### src/rtl/zuart_tx_scheduler.sv
// zuart_tx_scheduler: round-robin arbiter feeding a single 8N1 UART transmitter
//   params : NUM_REQ (2..8 requesters), BPS_DIV (clocks per bit, >= 2)
//   clk, rst_n   : clock, asynchronous active-low reset
//   req, data    : per-requester request level and byte (byte i at data[8i+7:8i])
//   ack          : one-cycle pulse when requester i's byte is captured
//   busy         : a frame is in flight
//   grant_id     : index of the most recently granted requester
//   txd          : registered serial output, idle high
//   ZUART_SCHED_PARITY_EN : when defined, an even-parity bit is sent before the stop bit (8E1)
module zuart_tx_scheduler #(
  parameter int NUM_REQ = 4,
  parameter int BPS_DIV = 434
) (
  input  logic                 clk,
  input  logic                 rst_n,
  input  logic [NUM_REQ-1:0]   req,
  input  logic [8*NUM_REQ-1:0] data,
  output logic [NUM_REQ-1:0]   ack,
  output logic                 busy,
  output logic [2:0]           grant_id,
  output logic                 txd
);
  localparam int CW = $clog2(BPS_DIV);
`ifdef ZUART_SCHED_PARITY_EN
  typedef enum logic [2:0] {IDLE, START, DATA, PARITY, STOP} state_t;
  logic par;
`else
  typedef enum logic [2:0] {IDLE, START, DATA, STOP} state_t;
`endif
  state_t           state;
  logic [CW-1:0]    cnt;
  logic [2:0]       bit_cnt, rr_ptr, gnt, off;
  logic [3:0]       sum;
  logic [7:0]       shreg, sel;
  logic [NUM_REQ-1:0] rot;
  logic             tick;
  // rotate requests so that bit 0 is the requester at rr_ptr; the lowest set bit wins
  assign rot = NUM_REQ'({req, req} >> rr_ptr);
  assign tick = cnt == CW'(BPS_DIV - 1);
  always_comb begin
    off = 3'd0;
    for (int k = NUM_REQ - 1; k >= 0; k--) off = rot[k] ? 3'(k) : off;
    sum = {1'b0, rr_ptr} + {1'b0, off};
    gnt = 3'(sum >= 4'(NUM_REQ) ? sum - 4'(NUM_REQ) : sum);
    sel = 8'd0;
    for (int k = 0; k < NUM_REQ; k++) sel = (gnt == 3'(k)) ? data[8*k +: 8] : sel;
  end
  always_ff @(posedge clk or negedge rst_n) begin
    if (!rst_n) begin
      state    <= IDLE;
      cnt      <= '0;
      bit_cnt  <= '0;
      rr_ptr   <= '0;
      shreg    <= '0;
      ack      <= '0;
      busy     <= 1'b0;
      grant_id <= '0;
      txd      <= 1'b1;
`ifdef ZUART_SCHED_PARITY_EN
      par      <= 1'b0;
`endif
    end else begin
      ack <= '0;
      // baud counter is held at zero in IDLE so each frame starts bit-aligned
      cnt <= (state == IDLE || tick) ? '0 : cnt + CW'(1);
      case (state)
        IDLE: if (|req) begin
          ack      <= NUM_REQ'(1) << gnt;
          shreg    <= sel;
          grant_id <= gnt;
          rr_ptr   <= gnt == 3'(NUM_REQ - 1) ? 3'd0 : gnt + 3'd1;
          busy     <= 1'b1;
          txd      <= 1'b0;
          state    <= START;
`ifdef ZUART_SCHED_PARITY_EN
          par      <= ^sel;
`endif
        end
        START: if (tick) begin
          txd     <= shreg[0];
          bit_cnt <= 3'd0;
          state   <= DATA;
        end
        DATA: if (tick) begin
          bit_cnt <= bit_cnt + 3'd1;
          shreg   <= shreg >> 1;
          if (bit_cnt == 3'd7) begin
`ifdef ZUART_SCHED_PARITY_EN
            txd   <= par;
            state <= PARITY;
`else
            txd   <= 1'b1;
            state <= STOP;
`endif
          end else txd <= shreg[1];
        end
`ifdef ZUART_SCHED_PARITY_EN
        PARITY: if (tick) begin
          txd   <= 1'b1;
          state <= STOP;
        end
`endif
        STOP: if (tick) begin
          busy  <= 1'b0;
          state <= IDLE;
        end
        default: state <= IDLE;
      endcase
    end
  end
endmodule

### config.mk
export PLATFORM = asap7
export DESIGN_NAME = zuart_tx_scheduler
export DESIGN_NICKNAME = d
export VERILOG_FILES = /design/src/rtl/zuart_tx_scheduler.sv
export SDC_FILE = /design/constraint.sdc
export NUM_CORES = 1
export LEC_CHECK = 0
export BUFFER_PORTS_ARGS = -buffer_cell BUFx2_ASAP7_75t_R
export CAP_MARGIN = 20
export CORE_MARGIN = 0.5
export CORE_UTILIZATION = 51
export CORNER = BC
export CTS_CLUSTER_SIZE = 30
export DETAILED_ROUTE_END_ITERATION = 8
export GPL_ROUTABILITY_DRIVEN = 0
export PLACE_DENSITY = 0.78
export SLEW_MARGIN = 10
export SYNTH_ARGS = -nofsm -noshare
export SYNTH_HDL_FRONTEND = slang
export SYNTH_SLANG_ARGS = --single-unit
### constraint.sdc
# times in ps, capacitances in fF
create_clock -name clk -period 180 [get_ports clk]
set_input_delay 18 -clock clk [delete_from_list [all_inputs] [get_ports clk]]
set_output_delay 18 -clock clk [all_outputs]
set_load 1 [all_outputs]
======== Word level (Yosys, flattened, before mapping) ========
Index checks and enable logic that the tools add are counted.
cells by class
  equality and inequality tests ........... 13
  muxes and demuxes ....................... 32
  $lt $le $gt $ge ......................... 1
  reduce and logical (&&, ||, !) cells .... 14
  add/sub/neg operators ................... 5
  shifts and indexed selects .............. 2
operators with widths
  operator               count
  $mux W8                6
  $mux W3                8
  $pmux W8 S2            1
  $eq A3 B2 Y1 const B   4
  $pmux W3 S4            1
  $add A9 B1 Y9 const B  1
  $eq A9 B9 Y1 const B   1
  $mux W9                1
  $reduce_and A3 Y1      3
  $mux W2                4
  $mux W4                2
  $ne A2 B2 Y1 const B   4
  $shr A8 B3 Y4          1
  $add A3 B1 Y3 const B  2
  $eq A3 B1 Y1 const B   2
  $logic_not A3 Y1       2
  $mux W1                6
  $pmux W3 S2            1
  $reduce_bool A2 Y1     3
  $reduce_and A5 Y1      1
  $add A3 B2 Y4          1
  $ge A4 B3 Y1 const B   1
  $reduce_and A4 Y1      1
  $reduce_or A4 Y1       1
  other kinds (9)        9
word-level totals
  word-level logic and storage cells ...... 76
  bits of input ports ..................... 38
  output and inout bits ................... 9
  register bits after elaboration ......... 35

======== Longest topological paths before layout ========
Gate-level depths: netlist (run 1).
  depth after elaboration ................. 15
  depth in mapped cells ................... 8
  gate-level depth less buffers ........... 6

======== Worst setup path after synthesis (run 1) ========
Ideal clock, no wire load.
  path type ............................... reg-to-reg
  start ................................... register cnt[0]
  end ..................................... register shreg[1]
  path slack .............................. -26.5 ps
  data arrival time ....................... 191.5 ps
  setup time .............................. 15.0 ps
  cell stages (with the launch flop) ...... 8
  clock period less this slack ............ 206.5 ps
  required time ........................... 165.0 ps
  buffers on the path ..................... 1
  path through ............................ DFFASRHQNx1 > OR4x1 > OR4x1 > BUFx6f > NOR2x2 > NOR2x2 > AO22x1 > AOI21x1
between the ends
  word-level cells in the longest chain between the ends .. 3
RTL lines
  item                                line  source
  start, declared                     31    logic [CW-1:0] cnt;
  start signal, assigned              65    cnt <= (state == IDLE || tick) ? '0 : cnt + CW'(1);
  $eq A9 B9 Y1                        39    assign tick = cnt == CW'(BPS_DIV - 1);
  $ne A2 B2 Y1 (no source line)       n/a
  $reduce_and A3 Y1 (no source line)  n/a
  end signal, assigned                69    shreg <= sel;
  end signal, assigned                86    shreg <= shreg >> 1;
  end, declared                       34    logic [7:0] shreg, sel;
Every way passes these cells.
A chain may end at the register's enable or synchronous reset.

======== Final worst setup path (run 1) ========
  start ................................... register rr_ptr[1]
  end ..................................... register shreg[4]
between the ends
  word-level cells in the longest chain between the ends .. 15
RTL lines
  item                                           line  source
  start, declared                                32    logic [2:0] bit_cnt, rr_ptr, gnt, off;
  start signal, assigned                         71    rr_ptr <= gnt == 3'(NUM_REQ - 1) ? 3'd0 : gnt + 3'd1;
  $shr A8 B3 Y4                                  38    assign rot = NUM_REQ'({req, req} >> rr_ptr);
  $mux W2 (4 in a row)                           42    for (int k = NUM_REQ - 1; k >= 0; k--) off = rot[k] ? 3'(k) : off;
  $add A3 B2 Y4 *                                43    sum = {1'b0, rr_ptr} + {1'b0, off};
  $ge A4 B3 Y1 or $sub A3 B3 Y3 (tied branches)  44    gnt = 3'(sum >= 4'(NUM_REQ) ? sum - 4'(NUM_REQ) : sum);
  $mux W3 *                                      44
  $logic_not A3 Y1                               46    for (int k = 0; k < NUM_REQ; k++) sel = (gnt == 3'(k)) ? data[8*k +: 8] : sel;
  $mux W8 (3 in a row)                           46
  $mux W8 *                                      46
  $mux W8 *                                      67    IDLE: if (|req) begin
  $pmux W8 S2 *                                  66    case (state)
Every way passes the cells marked *; elsewhere a longest branch is shown, timed or not. The select of a mux whose other input is x is not followed.

==> results by group, run 1 <==
Clock network
  – Clk root buf: BUFx2
  – CTS Sinks: 32
  – CTS max path bufs: 2
  – CTS tree: built
  – Clock Latency Late Sink: 38 ps
  – H-tree depth: 2
  – Inserted Clock Buffers: 5
  – Worst-path clk slew: 25 ps

Place
  – Placed cells: 429
  – IO Port Bufs: 45
  – DPL Wire Length: 565 um

Flow run
  – Max-cap violations: 0

Yosys
  – Syn_area_per_cell: 0.130 sq um
  – Register area share after synthesis: 35.1%
  – Post-synthesis register bit count: 32
  – Synthesized cell area: 34.5 sq um
  – Mapped Cells: 266
  – Netlist cell types: 37
  – YS warnings: 1

Timing
  – Final Skew: 3.86 ps
  – Final hold violation count: 0
  – Min cycle time layout: 196 ps
  – Worst-Margin Slew: 103 ps
  – Final setup fails: 18
  – Achievable Freq: 5110 MHz
  – Relative slew margins: 67.8%
  – Min Hold Slack: 3.71 ps
  – Final Max Tran Viols: 0
  – RSZ-0062 raised after global routing: yes
  – Fin crit share: 109%
  – Final WS setup: -15.5 ps

Critical path
  – Most frequent CP cell: BUFx6f
  – Worst path slowest cell: DFFASRHQNx1
  – CP cell instances: BUFx6f -> BUFx6f -> AND3x2 -> AO221x1 -> AOI211x1 -> OA211x2 -> AOI21x1
  – Startpoint types: flop
  – Crit Path Max Fanout: 7
  – CP Data Required Time: 204 ps
  – Crit path arrival time: 220 ps
  – Kind of end point of the critical path: flop
  – WS Path Type: flop to flop
  – Max stage delay on crit path: 46 ps

Cells and area
  – Ratio of cells with drive above 1 in the final layout: 43.7%
  – Most common cell after layout, fill and taps aside: BUFx2
  – Layout Nets: 433
  – Final antenna diode count: 0
  – Area occupied by multi-input gates: 20.0 sq um
  – Syn-to-layout area delta: 36.1%
  – Reg area: 12.1 sq um
  – Filler instances: 341
  – Most frequent cells in the layout: BUFx2, BUFx3, DFFASRHQNx1, TIEHIx1, AO21x1
  – Fin cells: 456

Floorplanning
  – Initial core utilization: 52.3%
  – # rows: 30
  – Core area: 66.0 sq um
  – Die area: 85.2 sq um
  – Die Ht: 9.23 um
  – IO Count: 47
  – Die Wd: 9.23 um

Detailed routing
  – Drt initial violations: 75
  – Antenna-violating nets left: 0
  – DRC viols: 0
  – Via density: 6.60
  – Routed wire per std cell: 1.60 um
  – Drt first pass iters: 2
  – Vias: 3009
  – WL final: 730 um

Run status
  – Run status: finished, violations left
  – Violated checks: negative setup slack

Power
  – Leakage: 27.4 nW
  – Clock Power Share: 17.0%
  – Sw Share: 35.6%
  – Switch Pwr: 0.000448 W
  – P per Cell Area: 26800 nW/um^2
  – Int Pwr: 0.000812 W
  – Seq pwr share: 28.3%
  – Comb pwr share: 54.7%
  – Worst-case vdd ir drop: 7.33 mV

GRT
  – GRT overflow: 0
  – Overall Global Routing Usage: 10.8%
  – Largest net degree at the start of global routing: 33
  – Global-route wire length before repair: 1210 um
  – Number of global-route vias before repair: 2876

Worst hold path
  – HP Class: input pin to async pin
==> routing by layer <==
metal	track usage, %	vias to the layer above	routed length [um]
M7	0	-	0
M6	0	0	0
M5	2.38	0	18
M4	2.29	36	55
M3	24.1	181	399
M2	23.1	1618	256
M1	-	1174	-
==> timing repair <==
action	4_1_cts	5_1_grt
gates resized for setup	9	12
endpoints found under the setup margin	19	25
endpoints found under the hold margin	37	0
pin swaps	22	12
setup buffers	10	4
hold buffers	7	0
==> critical path, delay by kind of cell (launching register included) <==
family	cells	cell delay (ps)
buffers and inverters	2	32
flip-flops	1	46
AND/OR/NAND/NOR	1	28
AO/OA/AOI/OAI	4	72
==> final timing paths <==
| kind | depth (start not counted) | endpoint | slack [ps] | from |
|---|---|---|---|---|
| setup reg to reg | 7 | shreg[4]$_DFFE_PN0P_ | -16 | rr_ptr[1]$_DFFE_PN0P_ |
| setup / recovery | 7 | shreg[4]$_DFFE_PN0P_ | -16 | rr_ptr[1]$_DFFE_PN0P_ |
| min in group clk | 4 | shreg[2]$_DFFE_PN0P_ | 5 | data[18] |
| max in group asynchronous | 2 | txd$_DFFE_PN1P_ | 132 | rst_n |
| hold reg to reg | 2 | grant_id[0]$_DFFE_PN0P_ | 48 | grant_id[0]$_DFFE_PN0P_ |
| hold / removal | 2 | grant_id[1]$_DFFE_PN0P_ | 4 | rst_n |
==> state kept, by name, indices dropped and copies added, names as in the netlist <==
name	flops
ack	4
bit_cnt	3
busy	1
cnt	9
grant_id	2
rr_ptr	2
shreg	8
state	2
txd	1
==> Yosys cell counts (all sizes together) <==
cell	number	area, sq um
AND4	8	0.816
OR3	11	1.02
BUF	16	1.43
OAI21	5	0.583
INV	30	1.33
NAND2	24	2.10
AO222	1	0.175
AND5	1	0.117
AO221	6	0.875
AOI21	8	0.933
OR2	5	0.437
MAJ	1	0.131
XOR2	1	0.160
OA211	7	0.816
TIEHI	1	0.0437
XNOR2	1	0.175
TIELO	1	0.0437
AND3	22	1.92
OR4	5	0.539
AO21	29	2.54
NAND3	1	0.160
AND2	6	0.525
AOI22	2	0.292
AOI211	8	1.40
AO22	11	1.44
DFFASRHQN	32	12.1
OA222	1	0.175
NOR2	9	0.904
OA21	13	1.33
==> layout make-up <==
type	instances	area share (%)
multi-input cells	186	42.5
flip-flops and latches	32	25.8
inverters	30	2.98
well taps	60	3.72
repair buffers	107	19.9
clock inverters	1	0.217
tie cells	33	3.07
clock buffers	7	1.77
==> cell families (layout without fill, tap and decap cells) <==
group	Yosys count	in the layout	share of synthesized area, %
DFF	32	32	35.1
and+or+nand+nor	92	92	24.7
buffers and inverters	46	145	7.98
xor gates and xnor gates	2	2	0.971
other	2	33	0.253
adders and majority gates	1	1	0.380
AOI/OAI and AO/OA	91	91	30.6
==> metrics by stage <==
step | worst slack (ps) | cell area [sq um] | util (%) | power, W | setup TNS, ps
after floorplan | -25.0 | 36.0 | - | 0.000765 | -253
after global placement | -13.2 | 43.7 | 66.1 | 0.000935 | -120
after detailed placement | -15.3 | 43.7 | 66.1 | 0.000942 | -141
after CTS | -14.0 | 46.4 | 70.2 | 0.00122 | -155
after global routing | -18.9 | 47.0 | 71.2 | 0.00130 | -239
final | -15.5 | 47.0 | 71.2 | 0.00126 | -170
==> power groups by stage <==
stage	clock (W)	sequential (W)	combinational, W
after floorplan	0	0.000383	0.000382
after global placement	0	0.000368	0.000568
after detailed placement	0	0.000369	0.000572
after CTS	0.000215	0.000357	0.000649
after global routing	0.000222	0.000361	0.000715
final	0.000214	0.000356	0.000690
(Power assumes the default switching activity.)
==> inputs of run 2 (changes only) <==
Settings changed: SETUP_SLACK_MARGIN set to 15.0.
==> run 2 against run 1 <==
Net effect:
- the flow still finishes with violations (negative setup slack)
- critical path depth is the same
- non-clock buffer count shrank 5
- maximum frequency grew 0.67%
- sequential power grew 1%
- combinational power shrank 6.5%
- die area is the same
- hold slack gained 0.18 ps
- first-iteration DRC count shrank 2.7%
- final cell count shrank 1.1%
- critical endpoint unchanged
==> results by group, run 2 (synthesis results as in run 1) <==
Detailed routing
  – Routed wire per std cell: 1.59 um (was 1.60 um)
  – WL final: 715 um (was 730 um)
  – DRC viols: 0 (unchanged)
  – Drt initial violations: 73 (was 75)
  – Drt first pass iters: 5 (was 2)
  – Antenna-violating nets left: 0 (unchanged)
  – Via density: 6.59 (was 6.60)
  – Vias: 2972 (was 3009)

Cells and area
  – Final Instance Area: 46.4 sq um (was 47.0 sq um)
  – Top reg by flops: cnt (unchanged)
  – Most frequent cells in the layout: BUFx2, BUFx3, DFFASRHQNx1, TIEHIx1, AO21x1 (unchanged)
  – Syn-to-layout area delta: 34.4% (was 36.1%)
  – Fin cells: 451 (was 456)
  – Layout Nets: 428 (was 433)
  – Largest registers: cnt: 9 flops, shreg: 8 flops, ack: 4 flops (unchanged)
  – Max reg flops: 9 (unchanged)
  – Final antenna diode count: 0 (unchanged)
  – Most common cell after layout, fill and taps aside: BUFx2 (unchanged)
  – Ratio of cells with drive above 1 in the final layout: 43.5% (was 43.7%)

Clock network
  – Clk root buf: BUFx2 (unchanged)
  – CTS tree: built (unchanged)
  – Inserted Clock Buffers: 5 (unchanged)
  – H-tree depth: 2 (unchanged)
  – Clock Latency Late Sink: 37 ps (was 38 ps)
  – CTS Sinks: 32 (unchanged)
  – CTS max path bufs: 2 (unchanged)
  – Worst-path clk slew: 23 ps (was 25 ps)

GRT
  – Number of global-route vias before repair: 2815 (was 2876)
  – Overall Global Routing Usage: 10.7% (was 10.8%)
  – GRT overflow: 0 (unchanged)
  – Global-route wire length before repair: 1200 um (was 1210 um)
  – Largest net degree at the start of global routing: 33 (unchanged)

Power
  – Comb pwr share: 52.3% (was 54.7%)
  – Worst-case vdd ir drop: 6.52 mV (was 7.33 mV)
  – Sw Share: 35.1% (was 35.6%)
  – Int Pwr: 0.000801 W (was 0.000812 W)
  – Leakage: 26.9 nW (was 27.4 nW)
  – Switch Pwr: 0.000433 W (was 0.000448 W)
  – Total power: 0.00123 W (was 0.00126 W)
  – P per Cell Area: 26600 nW/um^2 (was 26800 nW/um^2)
  – Seq pwr share: 29.2% (was 28.3%)
  – Clock Power Share: 18.5% (was 17.0%)

Floorplanning
  – Die Ht: 9.23 um (unchanged)
  – IO Count: 47 (unchanged)
  – Die area: 85.2 sq um (unchanged)
  – Die Wd: 9.23 um (unchanged)
  – Core area: 66.0 sq um (unchanged)
  – Initial core utilization: 52.3% (unchanged)
  – # rows: 30 (unchanged)

Timing
  – Final hold violation count: 0 (unchanged)
  – Final Max Tran Viols: 0 (unchanged)
  – Final setup fails: 17 (was 18)
  – Final WS setup: -14.2 ps (was -15.5 ps)
  – Relative slew margins: 65.5% (was 67.8%)
  – RSZ-0062 raised after global routing: yes (unchanged)
  – Final Skew: 3.16 ps (was 3.86 ps)
  – Achievable Freq: 5150 MHz (was 5110 MHz)
  – Fin crit share: 108% (was 109%)
  – Min cycle time layout: 194 ps (was 196 ps)
  – Worst-Margin Slew: 110 ps (was 103 ps)
  – Fin Setup TNS: -136 ps (was -170 ps)

Critical path
  – WS Path Type: flop to flop (unchanged)
  – Crit Path Max Fanout: 8 (was 7)
  – Startpoint types: flop (unchanged)
  – Reg2Reg Depth: 7 (unchanged)
  – Crit path arrival time: 218 ps (was 220 ps)
  – CP Data Required Time: 204 ps (about the same)
  – Kind of end point of the critical path: flop (unchanged)

Run status
  – Run status: finished, violations left (unchanged)
  – Violated checks: negative setup slack (unchanged)

Place
  – DP Area: 43.7 sq um (about the same)
  – Placed cells: 428 (was 429)
  – Place WS: -10.6 ps (was -15.3 ps)
  – IO Port Bufs: 45 (unchanged)
  – DPL Wire Length: 549 um (was 565 um)

Flow run
  – Max-cap violations: 0 (unchanged)

Worst hold path
  – HP Class: input pin to async pin (unchanged)
## run 2: power groups by stage
stage / sequential (W) / clock [W] / combinational (W)
floorplan: 0.000385 / 0 / 0.000395
global placement: 0.000369 / 0 / 0.000574
detailed placement: 0.000370 / 0 / 0.000580
CTS: 0.000360 / 0.000229 / 0.000634
global route: 0.000364 / 0.000236 / 0.000671
finish: 0.000360 / 0.000229 / 0.000645
## run 2: layout make-up
cell class / count / area [sq um]
fill: 355 / 19.6
tap: 60 / 1.75
tie: 33 / 1.44
multi-input combinational: 186 / 20.1
clock buffer: 8 / 1.01
timing repair buffer: 102 / 8.65
sequential: 32 / 12.1
inverter: 30 / 1.39
## run 2: per-stage QoR
stage	hold slack, ps	util, %
finish	3.89	70.3
global route	2.85	70.3
CTS	3.93	70.1
detailed placement	35.9	66.1
global placement	35.3	66.1
floorplan	-7.79	-
## run 2: final timing paths
kind / start / slack (ps) / endpoint
max: rr_ptr[1]$_DFFE_PN0P_ / -14 / shreg[4]$_DFFE_PN0P_
min: rst_n / 4 / grant_id[1]$_DFFE_PN0P_
max reg2reg: rr_ptr[1]$_DFFE_PN0P_ / -14 / shreg[4]$_DFFE_PN0P_
min reg2reg: busy$_DFFE_PN0P_ / 47 / busy$_DFFE_PN0P_
max in group asynchronous: rst_n / 132 / txd$_DFFE_PN1P_
min in group clk: data[21] / 4 / shreg[5]$_DFFE_PN0P_
## run 2: timing repair
action | 4_1_cts | 5_1_grt
setup endpoints to repair | 28 | 30
pin swaps | 17 | 5
hold buffers | 7 | 0
hold endpoints to repair | 24 | 0
gates resized for setup | 13 | 4
gates cloned | 2 | 0
setup buffers | 5 | 1
## run 2: critical path: stages (launching register included)
cell and delay (ps):
DFFASRHQNx1 49, BUFx6f 18, BUFx6f 15, AND3x1 19, OA21x2 28, NAND2x1 8
OA211x2 30, AOI21x1 9
## run 2: routing by layer
layer	GRT usage (%)	wire length [um]
M2	24.1	252
M5	2.78	20
M6	0	0
M4	2.00	58
M7	0	0
M3	22.9	384
==> inputs of run 3 (changes only) <==
Settings changed: MAX_ROUTING_LAYER set to M5, SKIP_LAST_GASP set to 1.
==> run 3 against run 2 <==
Net effect:
- the run still ends with negative setup slack unresolved
- die area unchanged
- via count down 0.61%
- critical path depth up 1
==> results by group, run 3 (synthesis results as in run 1) <==
Floorplanning
  – Die Wd: 9.23 um (unchanged)
  – Core area: 66.0 sq um (unchanged)
  – # rows: 30 (unchanged)
  – Die Ht: 9.23 um (unchanged)
  – IO Count: 47 (unchanged)
  – Initial core utilization: 52.3% (unchanged)
  – Die area: 85.2 sq um (unchanged)

Detailed routing
  – DRC viols: 0 (unchanged)
  – Antenna-violating nets left: 0 (unchanged)
  – M4 WL: 45 um (was 58 um)
  – M2 wire length: 258 um (was 252 um)
  – Drt initial violations: 37 (was 73)
  – Drt first pass iters: 4 (was 5)
  – WL M3: 374 um (was 384 um)
  – Via density: 6.51 (was 6.59)
  – WL final: 701 um (was 715 um)
  – Top Layer Used: M5 (unchanged)
  – Routed wire per std cell: 1.54 um (was 1.59 um)
  – Vias: 2954 (was 2972)

Timing
  – Fin crit share: 107% (was 108%)
  – Final Skew: 3.37 ps (was 3.16 ps)
  – Relative slew margins: 67.2% (was 65.5%)
  – Min Hold Slack: 4.49 ps (was 3.89 ps)
  – Achievable Freq: 5200 MHz (was 5150 MHz)
  – Final hold violation count: 0 (unchanged)
  – Final WS setup: -12.4 ps (was -14.2 ps)
  – Final setup fails: 21 (was 17)
  – Worst-Margin Slew: 105 ps (was 110 ps)
  – Min cycle time layout: 192 ps (was 194 ps)
  – RSZ-0062 raised after global routing: yes (unchanged)
  – Final Max Tran Viols: 0 (unchanged)

Cells and area
  – Most frequent cells in the layout: BUFx2, BUFx3, DFFASRHQNx1, TIEHIx1, AO21x1 (unchanged)
  – Layout Nets: 431 (was 428)
  – Max reg flops: 9 (unchanged)
  – Final antenna diode count: 0 (unchanged)
  – Ratio of cells with drive above 1 in the final layout: 43.7% (was 43.5%)
  – Filler instances: 347 (was 355)
  – Most common cell after layout, fill and taps aside: BUFx2 (unchanged)
  – Final Instance Area: 46.6 sq um (was 46.4 sq um)
  – Top reg by flops: cnt (unchanged)
  – Syn-to-layout area delta: 35.0% (was 34.4%)
  – Largest registers: cnt: 9 flops, shreg: 8 flops, ack: 4 flops (unchanged)

Critical path
  – Reg2Reg Depth: 8 (was 7)
  – CP Data Required Time: 213 ps (was 204 ps)
  – Kind of end point of the critical path: flop (unchanged)
  – Bufs and invs on worst path: 3 (was 2)
  – RR Startpoint: rr_ptr[1]$_DFFE_PN0P_ (unchanged)
  – Worst R2R End: shreg[6]$_DFFE_PN0P_ (was shreg[4]$_DFFE_PN0P_)
  – Reg2Reg Setup Slack: -12 ps (was -14 ps)
  – Most frequent CP cell: BUFx6f (unchanged)
  – Max stage delay on crit path: 49 ps (about the same)
  – Startpoint types: flop (unchanged)
  – Crit Path Max Fanout: 6 (was 8)
  – Crit-path leading delay family: buffers and inverters (was compound AO/OA/AOI/OAI gates)
  – Worst path slowest cell: DFFASRHQNx1 (unchanged)
  – CP cell instances: BUFx6f -> BUFx6f -> NOR2x2 -> OA211x2 -> OR4x1 -> BUFx6f -> NAND2x1 -> AOI21x1 (was BUFx6f -> BUFx6f -> AND3x1 -> OA21x2 -> NAND2x1 -> OA211x2 -> AOI21x1)
  – Crit path arrival time: 225 ps (was 218 ps)
  – WS Path Type: flop to flop (unchanged)
  – Crit. path cell count: 8 (was 7)

Clock network
  – Clock Latency Late Sink: 37 ps (about the same)
  – CTS tree: built (unchanged)
  – Worst-path clk slew: 24 ps (was 23 ps)
  – Clk root buf: BUFx2 (unchanged)
  – CTS Sinks: 32 (unchanged)
  – Inserted Clock Buffers: 5 (unchanged)
  – CTS max path bufs: 2 (unchanged)
  – H-tree depth: 2 (unchanged)

Place
  – Place WS: -10.3 ps (was -10.6 ps)
  – IO Port Bufs: 45 (unchanged)
  – DPL Wire Length: 538 um (was 549 um)
  – DP Area: 43.7 sq um (unchanged)

GRT
  – Global-route wire length before repair: 1180 um (was 1200 um)
  – GRT overflow: 0 (unchanged)
  – Number of global-route vias before repair: 2832 (was 2815)
  – Largest net degree at the start of global routing: 33 (unchanged)
  – Overall Global Routing Usage: 13.5% (was 10.7%)

Power
  – P per Cell Area: 25800 nW/um^2 (was 26600 nW/um^2)
  – Leakage: 27.3 nW (was 26.9 nW)
  – Worst-case vdd ir drop: 5.75 mV (was 6.52 mV)

Worst hold path
  – HP Class: input pin to async pin (unchanged)

Run status
  – Run status: finished, violations left (unchanged)
  – Violated checks: negative setup slack (unchanged)

Flow run
  – Max-cap violations: 0 (unchanged)
-- run 3: repair_timing --
action	4_1_cts	5_1_grt
endpoints found under the setup margin	29	30
gates cloned	1	0
hold buffers	7	0
resized for setup	12	7
pin swaps	16	14
setup buffers	6	4
hold endpoints to repair	26	0
-- run 3: worst max-delay path by stage --
stage | from | endpoint
floorplan | cnt[0]$_DFF_PN0_ | shreg[1]$_DFFE_PN0P_
finish | rr_ptr[1]$_DFFE_PN0P_ | shreg[6]$_DFFE_PN0P_
global placement | rr_ptr[0]$_DFFE_PN0P_ | shreg[4]$_DFFE_PN0P_
detailed placement | rr_ptr[0]$_DFFE_PN0P_ | shreg[4]$_DFFE_PN0P_
global route | cnt[0]$_DFF_PN0_ | shreg[3]$_DFFE_PN0P_
CTS | cnt[0]$_DFF_PN0_ | shreg[3]$_DFFE_PN0P_
-- run 3: power breakdown --
| group | internal (W) | switching [W] | total (W) |
|---|---|---|---|
| Combinational | 0.000364 | 0.000296 | 0.000660 |
| Sequential | 0.000314 | 0.0000462 | 0.000360 |
| Clock | 0.0000901 | 0.0000919 | 0.000182 |
| Total | 0.000768 | 0.000435 | 0.00120 |
-- run 3: per-stage QoR --
step	TNS (ps)	util [%]	cells	total power [W]
final	-148	70.6	454	0.00120
after global routing	-237	70.6	454	0.00124
after CTS	-140	69.6	450	0.00118
after detailed placement	-107	66.1	428	0.000948
after global placement	-95.5	66.1	428	0.000943
after floorplan	-253	-	297	0.000780
-- run 3: routing by layer --
layer	global-route usage [%]	vias to the layer above
M7	-	-
M6	-	0
M2	22.5	1584
M1	-	1170
M5	3.23	0
M4	2.15	34
M3	22.5	166
-- run 3: cell type report --
| class | instances | area, sq um | share of cell area (%) |
|---|---|---|---|
| Tap cell | 60 | 1.75 | 3.75 |
| Sequential cell | 32 | 12.1 | 26.0 |
| Tie cell | 33 | 1.44 | 3.10 |
| Multi-Input combinational cell | 186 | 20.1 | 43.2 |
| Inverter | 30 | 1.37 | 2.94 |
| Clock buffer | 7 | 0.714 | 1.53 |
| Clock inverter | 1 | 0.0729 | 0.156 |
| Timing Repair Buffer | 105 | 9.01 | 19.3 |
